`src/rtl/key_sched_ctrl_pkg.sv`:
```
// Shared AES key-schedule definitions: encodings, per-key-length constants and the
// GF(2^8) xtime helper (also used by MixColumns).
package key_sched_ctrl_pkg;

  typedef enum logic [1:0] {
    KL_128 = 2'd0,
    KL_192 = 2'd1,
    KL_256 = 2'd2,
    KL_BAD = 2'd3
  } key_len_e;

  typedef enum logic [1:0] {
    OP_XOR      = 2'd0,
    OP_ROT_RCON = 2'd1,
    OP_SUB      = 2'd2
  } op_e;

  typedef enum logic [1:0] {
    ST_IDLE = 2'd0,
    ST_RUN  = 2'd1,
    ST_DONE = 2'd2
  } state_e;

  localparam logic [7:0] RCON_POLY_DEF = 8'h1b;
  localparam logic [7:0] RCON_INIT     = 8'h01;

  localparam logic [3:0] NK_128 = 4'd4;
  localparam logic [3:0] NK_192 = 4'd6;
  localparam logic [3:0] NK_256 = 4'd8;

  localparam int W_128 = 44;
  localparam int W_192 = 52;
  localparam int W_256 = 60;

  function automatic logic [7:0] xtime(input logic [7:0] b, input logic [7:0] poly);
    return {b[6:0], 1'b0} ^ (b[7] ? poly : 8'h00);
  endfunction

endpackage

```
`src/rtl/key_sched_ctrl_if.sv`:
```
// Step handshake between the AES control FSM, the key schedule controller and the
// key-expansion word datapath.
interface key_sched_ctrl_if #(
  parameter int WORD_W = 32,
  parameter int IDX_W  = 6
);

  logic              start;
  logic [1:0]        key_len;
  logic              ready;
  logic              valid;
  logic [IDX_W-1:0]  word_idx;
  logic [1:0]        op;
  logic [WORD_W-1:0] rcon_word;
  logic              busy;
  logic              done;
  logic              err;

  modport master (
    input  start, key_len, ready,
    output valid, word_idx, op, rcon_word, busy, done, err
  );

  modport slave (
    output start, key_len, ready,
    input  valid, word_idx, op, rcon_word, busy, done, err
  );

endinterface

```
`src/rtl/key_sched_ctrl_rcon_gen.sv`:
```
// Round-constant register: reloads 01 at run start and advances by xtime after each
// accepted Rcon step.
module key_sched_ctrl_rcon_gen
  import key_sched_ctrl_pkg::*;
#(
  parameter logic [7:0] RCON_POLY = RCON_POLY_DEF
) (
  input  logic       clk,
  input  logic       rst_n,
  input  logic       load_i,
  input  logic       adv_i,
  output logic [7:0] rcon_o
);

  logic [7:0] rcon_q, rcon_d;

  always_comb begin
    rcon_d = rcon_q;
    if (load_i) begin
      rcon_d = RCON_INIT;
    end else if (adv_i) begin
      rcon_d = xtime(rcon_q, RCON_POLY);
    end
  end

  always_ff @(posedge clk) begin
    if (!rst_n) begin
      rcon_q <= RCON_INIT;
    end else begin
      rcon_q <= rcon_d;
    end
  end

  assign rcon_o = rcon_q;

endmodule

```
`src/rtl/key_sched_ctrl.sv`:
```
// AES-128/192/256 key-expansion controller: walks word index Nk..W-1 and issues one
// transform descriptor per accepted handshake.
module key_sched_ctrl
  import key_sched_ctrl_pkg::*;
#(
  parameter int         WORD_W    = 32,
  parameter int         IDX_W     = 6,
  parameter logic [7:0] RCON_POLY = RCON_POLY_DEF
) (
  input logic              clk,
  input logic              rst_n,
  key_sched_ctrl_if.master bus
);

  state_e           state_q, state_d;
  logic [IDX_W-1:0] idx_q, idx_d;
  logic [IDX_W-1:0] last_q, last_d;
  logic [3:0]       nk_q, nk_d;
  logic [2:0]       k_q, k_d;
  logic             err_q, err_d;
  logic             rcon_load, rcon_adv;
  logic [7:0]       rcon;
  logic [1:0]       op;
  logic             run;

  assign run = (state_q == ST_RUN);

  // k is i mod Nk, tracked incrementally so no divider is needed.
  always_comb begin
    op = OP_XOR;
    if (run) begin
      if (k_q == 3'd0) begin
        op = OP_ROT_RCON;
      end else if ((nk_q == NK_256) && (k_q == 3'd4)) begin
        op = OP_SUB;
      end
    end
  end

  always_comb begin
    state_d   = state_q;
    idx_d     = idx_q;
    last_d    = last_q;
    nk_d      = nk_q;
    k_d       = k_q;
    err_d     = 1'b0;
    rcon_load = 1'b0;
    rcon_adv  = 1'b0;
    unique case (state_q)
      ST_IDLE: begin
        if (bus.start) begin
          if (key_len_e'(bus.key_len) == KL_BAD) begin
            err_d = 1'b1;
          end else begin
            unique case (key_len_e'(bus.key_len))
              KL_192: begin
                nk_d   = NK_192;
                last_d = IDX_W'(W_192 - 1);
              end
              KL_256: begin
                nk_d   = NK_256;
                last_d = IDX_W'(W_256 - 1);
              end
              default: begin
                nk_d   = NK_128;
                last_d = IDX_W'(W_128 - 1);
              end
            endcase
            idx_d     = IDX_W'(nk_d);
            k_d       = 3'd0;
            rcon_load = 1'b1;
            state_d   = ST_RUN;
          end
        end
      end
      ST_RUN: begin
        if (bus.ready) begin
          idx_d    = idx_q + IDX_W'(1);
          k_d      = ({1'b0, k_q} == (nk_q - 4'd1)) ? 3'd0 : (k_q + 3'd1);
          rcon_adv = (op == OP_ROT_RCON);
          if (idx_q == last_q) begin
            state_d = ST_DONE;
          end
        end
      end
      ST_DONE: begin
        state_d = ST_IDLE;
      end
      default: begin
        state_d = ST_IDLE;
      end
    endcase
  end

  always_ff @(posedge clk) begin
    if (!rst_n) begin
      state_q <= ST_IDLE;
      idx_q   <= '0;
      last_q  <= '0;
      nk_q    <= NK_128;
      k_q     <= 3'd0;
      err_q   <= 1'b0;
    end else begin
      state_q <= state_d;
      idx_q   <= idx_d;
      last_q  <= last_d;
      nk_q    <= nk_d;
      k_q     <= k_d;
      err_q   <= err_d;
    end
  end

  key_sched_ctrl_rcon_gen #(
    .RCON_POLY(RCON_POLY)
  ) u_rcon_gen (
    .clk   (clk),
    .rst_n (rst_n),
    .load_i(rcon_load),
    .adv_i (rcon_adv),
    .rcon_o(rcon)
  );

  assign bus.valid     = run;
  assign bus.busy      = run;
  assign bus.done      = (state_q == ST_DONE);
  assign bus.err       = err_q;
  assign bus.word_idx  = run ? idx_q : '0;
  assign bus.op        = op;
  assign bus.rcon_word = (op == OP_ROT_RCON) ? {rcon, {(WORD_W - 8){1'b0}}} : '0;

endmodule

```
`src/flat_wrapper.sv`:
```
// flat-port wrapper written by rule: the top's interface ports become plain ports
module key_sched_ctrl_flat import key_sched_ctrl_pkg::*;
#(
  parameter int         WORD_W    = 32,
  parameter int         IDX_W     = 6,
  parameter logic [7:0] RCON_POLY = RCON_POLY_DEF
)
  (clk, rst_n, bus_start, bus_key_len, bus_ready, bus_valid, bus_word_idx, bus_op, bus_rcon_word, bus_busy, bus_done, bus_err);
  key_sched_ctrl_if #(.WORD_W(WORD_W), .IDX_W(IDX_W)) bus_i ();
  input logic clk;
  input logic rst_n;
  input wire logic [$bits(bus_i.start)-1:0] bus_start;
  input wire logic [$bits(bus_i.key_len)-1:0] bus_key_len;
  input wire logic [$bits(bus_i.ready)-1:0] bus_ready;
  output wire logic [$bits(bus_i.valid)-1:0] bus_valid;
  output wire logic [$bits(bus_i.word_idx)-1:0] bus_word_idx;
  output wire logic [$bits(bus_i.op)-1:0] bus_op;
  output wire logic [$bits(bus_i.rcon_word)-1:0] bus_rcon_word;
  output wire logic [$bits(bus_i.busy)-1:0] bus_busy;
  output wire logic [$bits(bus_i.done)-1:0] bus_done;
  output wire logic [$bits(bus_i.err)-1:0] bus_err;
  assign bus_i.start = bus_start;
  assign bus_i.key_len = bus_key_len;
  assign bus_i.ready = bus_ready;
  assign bus_valid = bus_i.valid;
  assign bus_word_idx = bus_i.word_idx;
  assign bus_op = bus_i.op;
  assign bus_rcon_word = bus_i.rcon_word;
  assign bus_busy = bus_i.busy;
  assign bus_done = bus_i.done;
  assign bus_err = bus_i.err;
  key_sched_ctrl #(.WORD_W(WORD_W), .IDX_W(IDX_W), .RCON_POLY(RCON_POLY)) u_core (.clk(clk), .rst_n(rst_n), .bus(bus_i));
endmodule
```
`config.mk`:
```
export PLATFORM = asap7
export DESIGN_NAME = key_sched_ctrl_flat
export DESIGN_NICKNAME = d
export VERILOG_FILES = /design/src/rtl/key_sched_ctrl_pkg.sv /design/src/rtl/key_sched_ctrl_if.sv /design/src/rtl/key_sched_ctrl_rcon_gen.sv /design/src/rtl/key_sched_ctrl.sv /design/src/flat_wrapper.sv
export SDC_FILE = /design/constraint.sdc
export NUM_CORES = 1
export LEC_CHECK = 0
export BUFFER_PORTS_ARGS = -buffer_cell BUFx2_ASAP7_75t_R
export CAP_MARGIN = 5
export CORE_MARGIN = 1.2
export CORE_UTILIZATION = 35
export CORNER = TC
export DETAILED_ROUTE_END_ITERATION = 6
export PLACE_DENSITY_LB_ADDON = 0.15
export SYNTH_ARGS = -nofsm -noshare
export SYNTH_HDL_FRONTEND = slang
export SYNTH_SLANG_ARGS = --single-unit
```
`constraint.sdc`:
```
# times in ps, capacitances in fF
create_clock -name clk -period 330 [get_ports clk]
set_input_delay 33 -clock clk [delete_from_list [all_inputs] [get_ports clk]]
set_output_delay 33 -clock clk [all_outputs]
set_load 2 [all_outputs]
```
After elaboration in Yosys (flattened, before gate mapping)

Cells that the tools add are included.

Output and inout bits: 44
Input port bits: 6
Register bits: 30

Reductions and logical operators: 9
Multiplexer cells: 28
Bitwise logic cells: 3
Eq/ne operators: 14
$add $sub $neg: 3

Operators with widths:

| cell                  | count |
|---|---|
| $mux W32              | 1 |
| $mux W6               | 4 |
| $mux W2               | 7 |
| $mux W3               | 4 |
| $pmux W6 S2           | 1 |
| $pmux W5 S2           | 1 |
| $ne A2 B2 Y1 const B  | 4 |
| $pmux W4 S2           | 1 |
| $reduce_and A4 Y1     | 2 |
| $xor A8 B8 Y8         | 1 |
| $add A6 B1 Y6 const B | 1 |
| $eq A2 B1 Y1 const B  | 3 |
| $eq A2 B2 Y1 const B  | 3 |
| $eq A6 B6 Y1          | 1 |
| $mux W1               | 6 |
| $pmux W3 S2           | 1 |
| $reduce_and A3 Y1     | 2 |
| $mux W5               | 1 |
| $eq A3 B4 Y1          | 1 |
| $eq A4 B4 Y1 const B  | 1 |
| $pmux W2 S2           | 1 |
| $sub A4 B1 Y4 const B | 1 |
| $add A3 B1 Y3 const B | 1 |
| $eq A3 B3 Y1 const B  | 1 |
| other kinds (6)       | 7 |

Depth between registers and ports, before layout

Depth in word-level cells: 8
Depth in mapped cells: 10
Gate-level depth less buffers: 9

Hierarchy

From an unflattened synthesis, not the netlist that was laid out.

Cells, all modules: 203
Area, all modules: 23.343 µm²

By module, submodules not included:

| module                  | area an instance (µm²) | cells each | instances | sequential area each (µm²) |
|---|---|---|---|---|
| key_sched_ctrl          | 18.035                 | 162        | 1         | 5.249 |
| key_sched_ctrl_rcon_gen | 5.307                  | 41         | 1         | 2.333 |

Worst setup path after synthesis

OpenSTA, ideal clock, no wires.

Path kind: reg2reg
Start point: register u_core.state_q[0]
End point: register u_core.u_rcon_gen.rcon_q[2] (netlist: u_core.u_rcon_gen.rcon_o[2])
Library setup time: 20.2 ps
Path slack: 62.7 ps
Path buffers: 1
Arrival time: 247.2 ps
Cell stages (with the launch flop): 11
Cell sequence: DFFHQNx1 > BUFx12f > INVx8 > NAND2x2 > INVx6 > AND3x2 > NAND2x2 > INVx8 > AND2x4 > NAND2x1 > OA211x2

Word-level cells in the longest chain between the ends: 5

RTL lines:

| item                   | RTL line                      | text |
|---|---|---|
| from (decl)            | key_sched_ctrl.sv:15          | `state_e state_q, state_d;` |
| from (signal assigned) | key_sched_ctrl.sv:104         | `state_q <= state_d;` |
| $eq A2 B1 Y1           | key_sched_ctrl.sv:26          | `assign run = (state_q == ST_RUN);` |
| named net bus_busy     | flat_wrapper.sv:19            | `output wire logic [$bits(bus_i.busy)-1:0] bus_busy;` |
| $mux W2                | key_sched_ctrl.sv:31          | `if (run) begin` |
| named net bus_op[0]    | flat_wrapper.sv:17            | `output wire logic [$bits(bus_i.op)-1:0] bus_op;` |
| $eq A2 B1 Y1           | key_sched_ctrl.sv:80          | `rcon_adv = (op == OP_ROT_RCON);` |
| $mux W1                | key_sched_ctrl.sv:77          | `if (bus.ready) begin` |
| $mux W1                | key_sched_ctrl.sv:49          | `unique case (state_q)` |
| to (signal assigned)   | key_sched_ctrl_rcon_gen.sv:30 | `rcon_q <= rcon_d;` |
| to (decl)              | key_sched_ctrl_rcon_gen.sv:15 | `logic [7:0] rcon_q, rcon_d;` |

The timed path passes the listed nets, and every way through them passes these cells.
A chain may end at the register's enable or synchronous reset.

Final worst setup path

Start point: register u_core.state_q[0]
End point: output bus_rcon_word[28]

Word-level cells in the longest chain between the ends: 4

RTL lines:

| item         | RTL line              | text |
|---|---|---|
| $eq A2 B1 Y1 | key_sched_ctrl.sv:26  |  |
| $mux W2      | key_sched_ctrl.sv:31  |  |
| $eq A2 B1 Y1 | key_sched_ctrl.sv:129 | `assign bus.rcon_word = (op == OP_ROT_RCON) ? {rcon, {(WORD_W - 8){1'b0}}} : '0;` |
| $mux W32     | key_sched_ctrl.sv:129 |  |
| to (decl)    | flat_wrapper.sv:18    | `output wire logic [$bits(bus_i.rcon_word)-1:0] bus_rcon_word;` |

Every way passes these cells.

==> impl_metrics.tcl <==
set metrics [dict create \
    grt.overflow.total 0 \
    regArea_sq_um 7.60 \
    async_reset_ff_frac 0 \
    insertion_delay_ps 52 \
    clk_pin_slew_worst_paths_ps 44 \
    fill_cells 349 \
    placed_cell_area_sq_um 25.7 \
    gp_congestion 0.513 \
    viasPerCell 5.92 \
    cp-end-kind "output pin" \
    synth.avg_cell_area_sq_um 0.119 \
    rsz0062_at_grt "no" \
    multiInputGateArea_sq_um 12.2 \
    ys_ff_latch 26 \
    worstHoldPathType "in2reg" \
    die_y_um 10.6 \
    die_w_um 10.6 \
    finalWirelength_um 481 \
    num_vias 1706 \
    start_kind "flip-flop" \
    yosysWarningCount 1 \
    grt_max_degree 16 \
    path_max_fanout 4 \
    synth_top_area_frac 0.322 \
    fin_crit_ps 318 \
    final_cell_area_sq_um 27.0 \
    m3_length_um 222 \
    grt_pass1_vias 1586 \
    rows 29 \
    max_freq_mhz 3140 \
    grt_usage 0.0523 \
    required_ps 297 \
    max_stage_delay_ps 82 \
    yosysTopAreaCell "DFFHQNx1" \
    cts-root-buf "BUFx2" \
    worst-setup-path-type "reg2out" \
    critPathSlowestCell "DFFHQNx2" \
    nNetsFinal 237 \
    postSynthCellCount 197 \
    synth_most_common_cell "BUFx2" \
    drt_iter0_markers 45 \
    outcome "complete, no violations" \
    yosysSeqAreaShare 0.322 \
    worst-slew-pin-transition_ps 69.4 \
    drt-wirelength-per-cell_um 1.67 \
    hold_viol_final 0 \
    grt_first_pass_wirelength_um 752 \
    path_cells "INVx8 -> NAND2x2 -> INVx6 -> AND3x2 -> NAND2x2 -> BUFx6f -> NOR2x1 -> BUFx2" \
    synthTopCellsByCount "27 x BUFx2, 26 x DFFHQNx1, 19 x INVx1" \
    path_buf_inv 4 \
    firstDrtPassIters 2 \
    dp_hpwl_um 371 \
    syn-cell-area_sq_um 23.5 \
    cts_made_buffers 3 \
    slew_violations 0 \
    area_growth_pct 14.8 \
    start_util 0.368 \
    finalCritPeriodShare 0.964 \
    path_delay_family "flip-flops" \
    cts_tree "built" \
    dr_wl_m4_um 30 \
    maxCapViolCount 0 \
    p_total_uw 244 \
    ant_nets 0 \
    finalSetupTns_ps 0 \
    leakage_nw 23.9 \
    wl_m2_um 201 \
    ys.flop_type "DFFHQNx1" \
    ys_top_cells_by_area "DFFHQNx1 32%, BUFx2 8.4%, OA211x2 6.0%" \
    diodes 0 \
    cts.path.max_buffers 2 \
    ir_drop_mv 2.13 \
    critPathArrivalTime_ps 285 \
    dieArea_sq_um 112 \
    fin_ws_ps 12.0 \
    cpMostUsedCell "NAND2x2" \
    place_ws_ps 33.5 \
    drt_drc_violations_left 0 \
    fin_skew_ps 5.39 \
    synthDistinctLibCells 33 \
    cts.htree.levels 1 \
    power_density_mw_per_mm2 9040 \
    max_slew_margin 0.783 \
    core_area_sq_um 63.8 \
    clock-sinks 26 \
    post_route_cells_drive_above_1_share 0.370 \
    setup_viol 0 \
    ioPinCount 50 \
    io_buffer_count 25 \
]
-- cell families after synthesis --
family | count (synthesis) | synth area share
other | 1 | 0.00186
DFF | 26 | 0.322
buffers and inverters | 53 | 0.159
xor gates and xnor gates | 6 | 0.0409
AOI/OAI and AO/OA | 41 | 0.195
and+or+nand+nor | 70 | 0.281
-- report_power, final --
part / leakage, nW / total, mW / switching, mW / internal [mW]
Sequential: 5.81 / 0.114 / 0.00913 / 0.105
Combinational: 17.7 / 0.0863 / 0.0465 / 0.0398
Clock: 0.341 / 0.0441 / 0.0291 / 0.0150
Total: 23.9 / 0.244 / 0.0847 / 0.159
-- registers in the layout, indices dropped and copies added, names as in the netlist --
register and cells:
u_core.u_rcon_gen.rcon_o 8, u_core.idx_q 6, u_core.k_q 3, u_core.last_q 3, u_core.nk_q 3, u_core.state_q 2
u_core.bus.err 1
-- cell type report --
class | count | area share
Clock buffer | 4 | 0.0124
Timing Repair Buffer | 37 | 0.109
Sequential cell | 26 | 0.281
Tap cell | 58 | 0.0626
Tie cell | 24 | 0.0389
Multi-Input combinational cell | 117 | 0.450
Inverter | 22 | 0.0459
-- cells in the final DEF (no fill, tap or decap), types with 3 or more instances in the layout --
cell type,instances
BUFx2,28
DFFHQNx1,25
TIELOx1,24
INVx1,19
NOR2x1,15
NAND2x1,14
OA211x2,12
AND3x1,11
BUFx3,11
AO21x1,10
AND2x2,8
AND4x1,7
OA21x2,7
NAND2x2,3
XNOR2x2,3
AOI21x1,3
XOR2x2,3
OR3x1,3
-- worst paths after layout --
| kind | depth (start not counted) | start | slack [ps] | end |
|---|---|---|---|---|
| worst max register to register | 6 | u_core.state_q[0] | 33 | u_core.k_q[2] |
| worst min-delay path | 2 | bus_key_len[0] | 5 | u_core.bus.err |
| worst max-delay path | 8 | u_core.state_q[0] | 12 | bus_rcon_word[28] |
| worst min register to register | 1 | u_core.last_q[1] | 58 | u_core.last_q[1] |
-- metrics by stage --
stage	hold WS, ps	util	cells
2_1_floorplan	41.0	-	220
3_3_place_gp	60.0	0.403	274
3_5_place_dp	60.0	0.403	274
4_1_cts	0.227	0.413	281
5_1_grt	3.98	0.423	288
6_report	5.42	0.423	288
-- repair_timing --
item                                   in CTS  in global routing
resized for setup                           1                  1
setup endpoints to repair                   9                  7
endpoints found under the hold margin       0                  1
hold buffers                                0                  1
setup buffers                               3                  6
-- layer usage --
layer  global-route usage  part of all wire  up-vias
M2                  0.117              0.42      916
M1                      -                 -      684
M7                      0                 0        -
M4                 0.0155             0.062       28
M5                 0.0228             0.056        0
M3                 0.0997              0.46       78
M6                      0                 0        0
(Power assumes the default switching activity.)
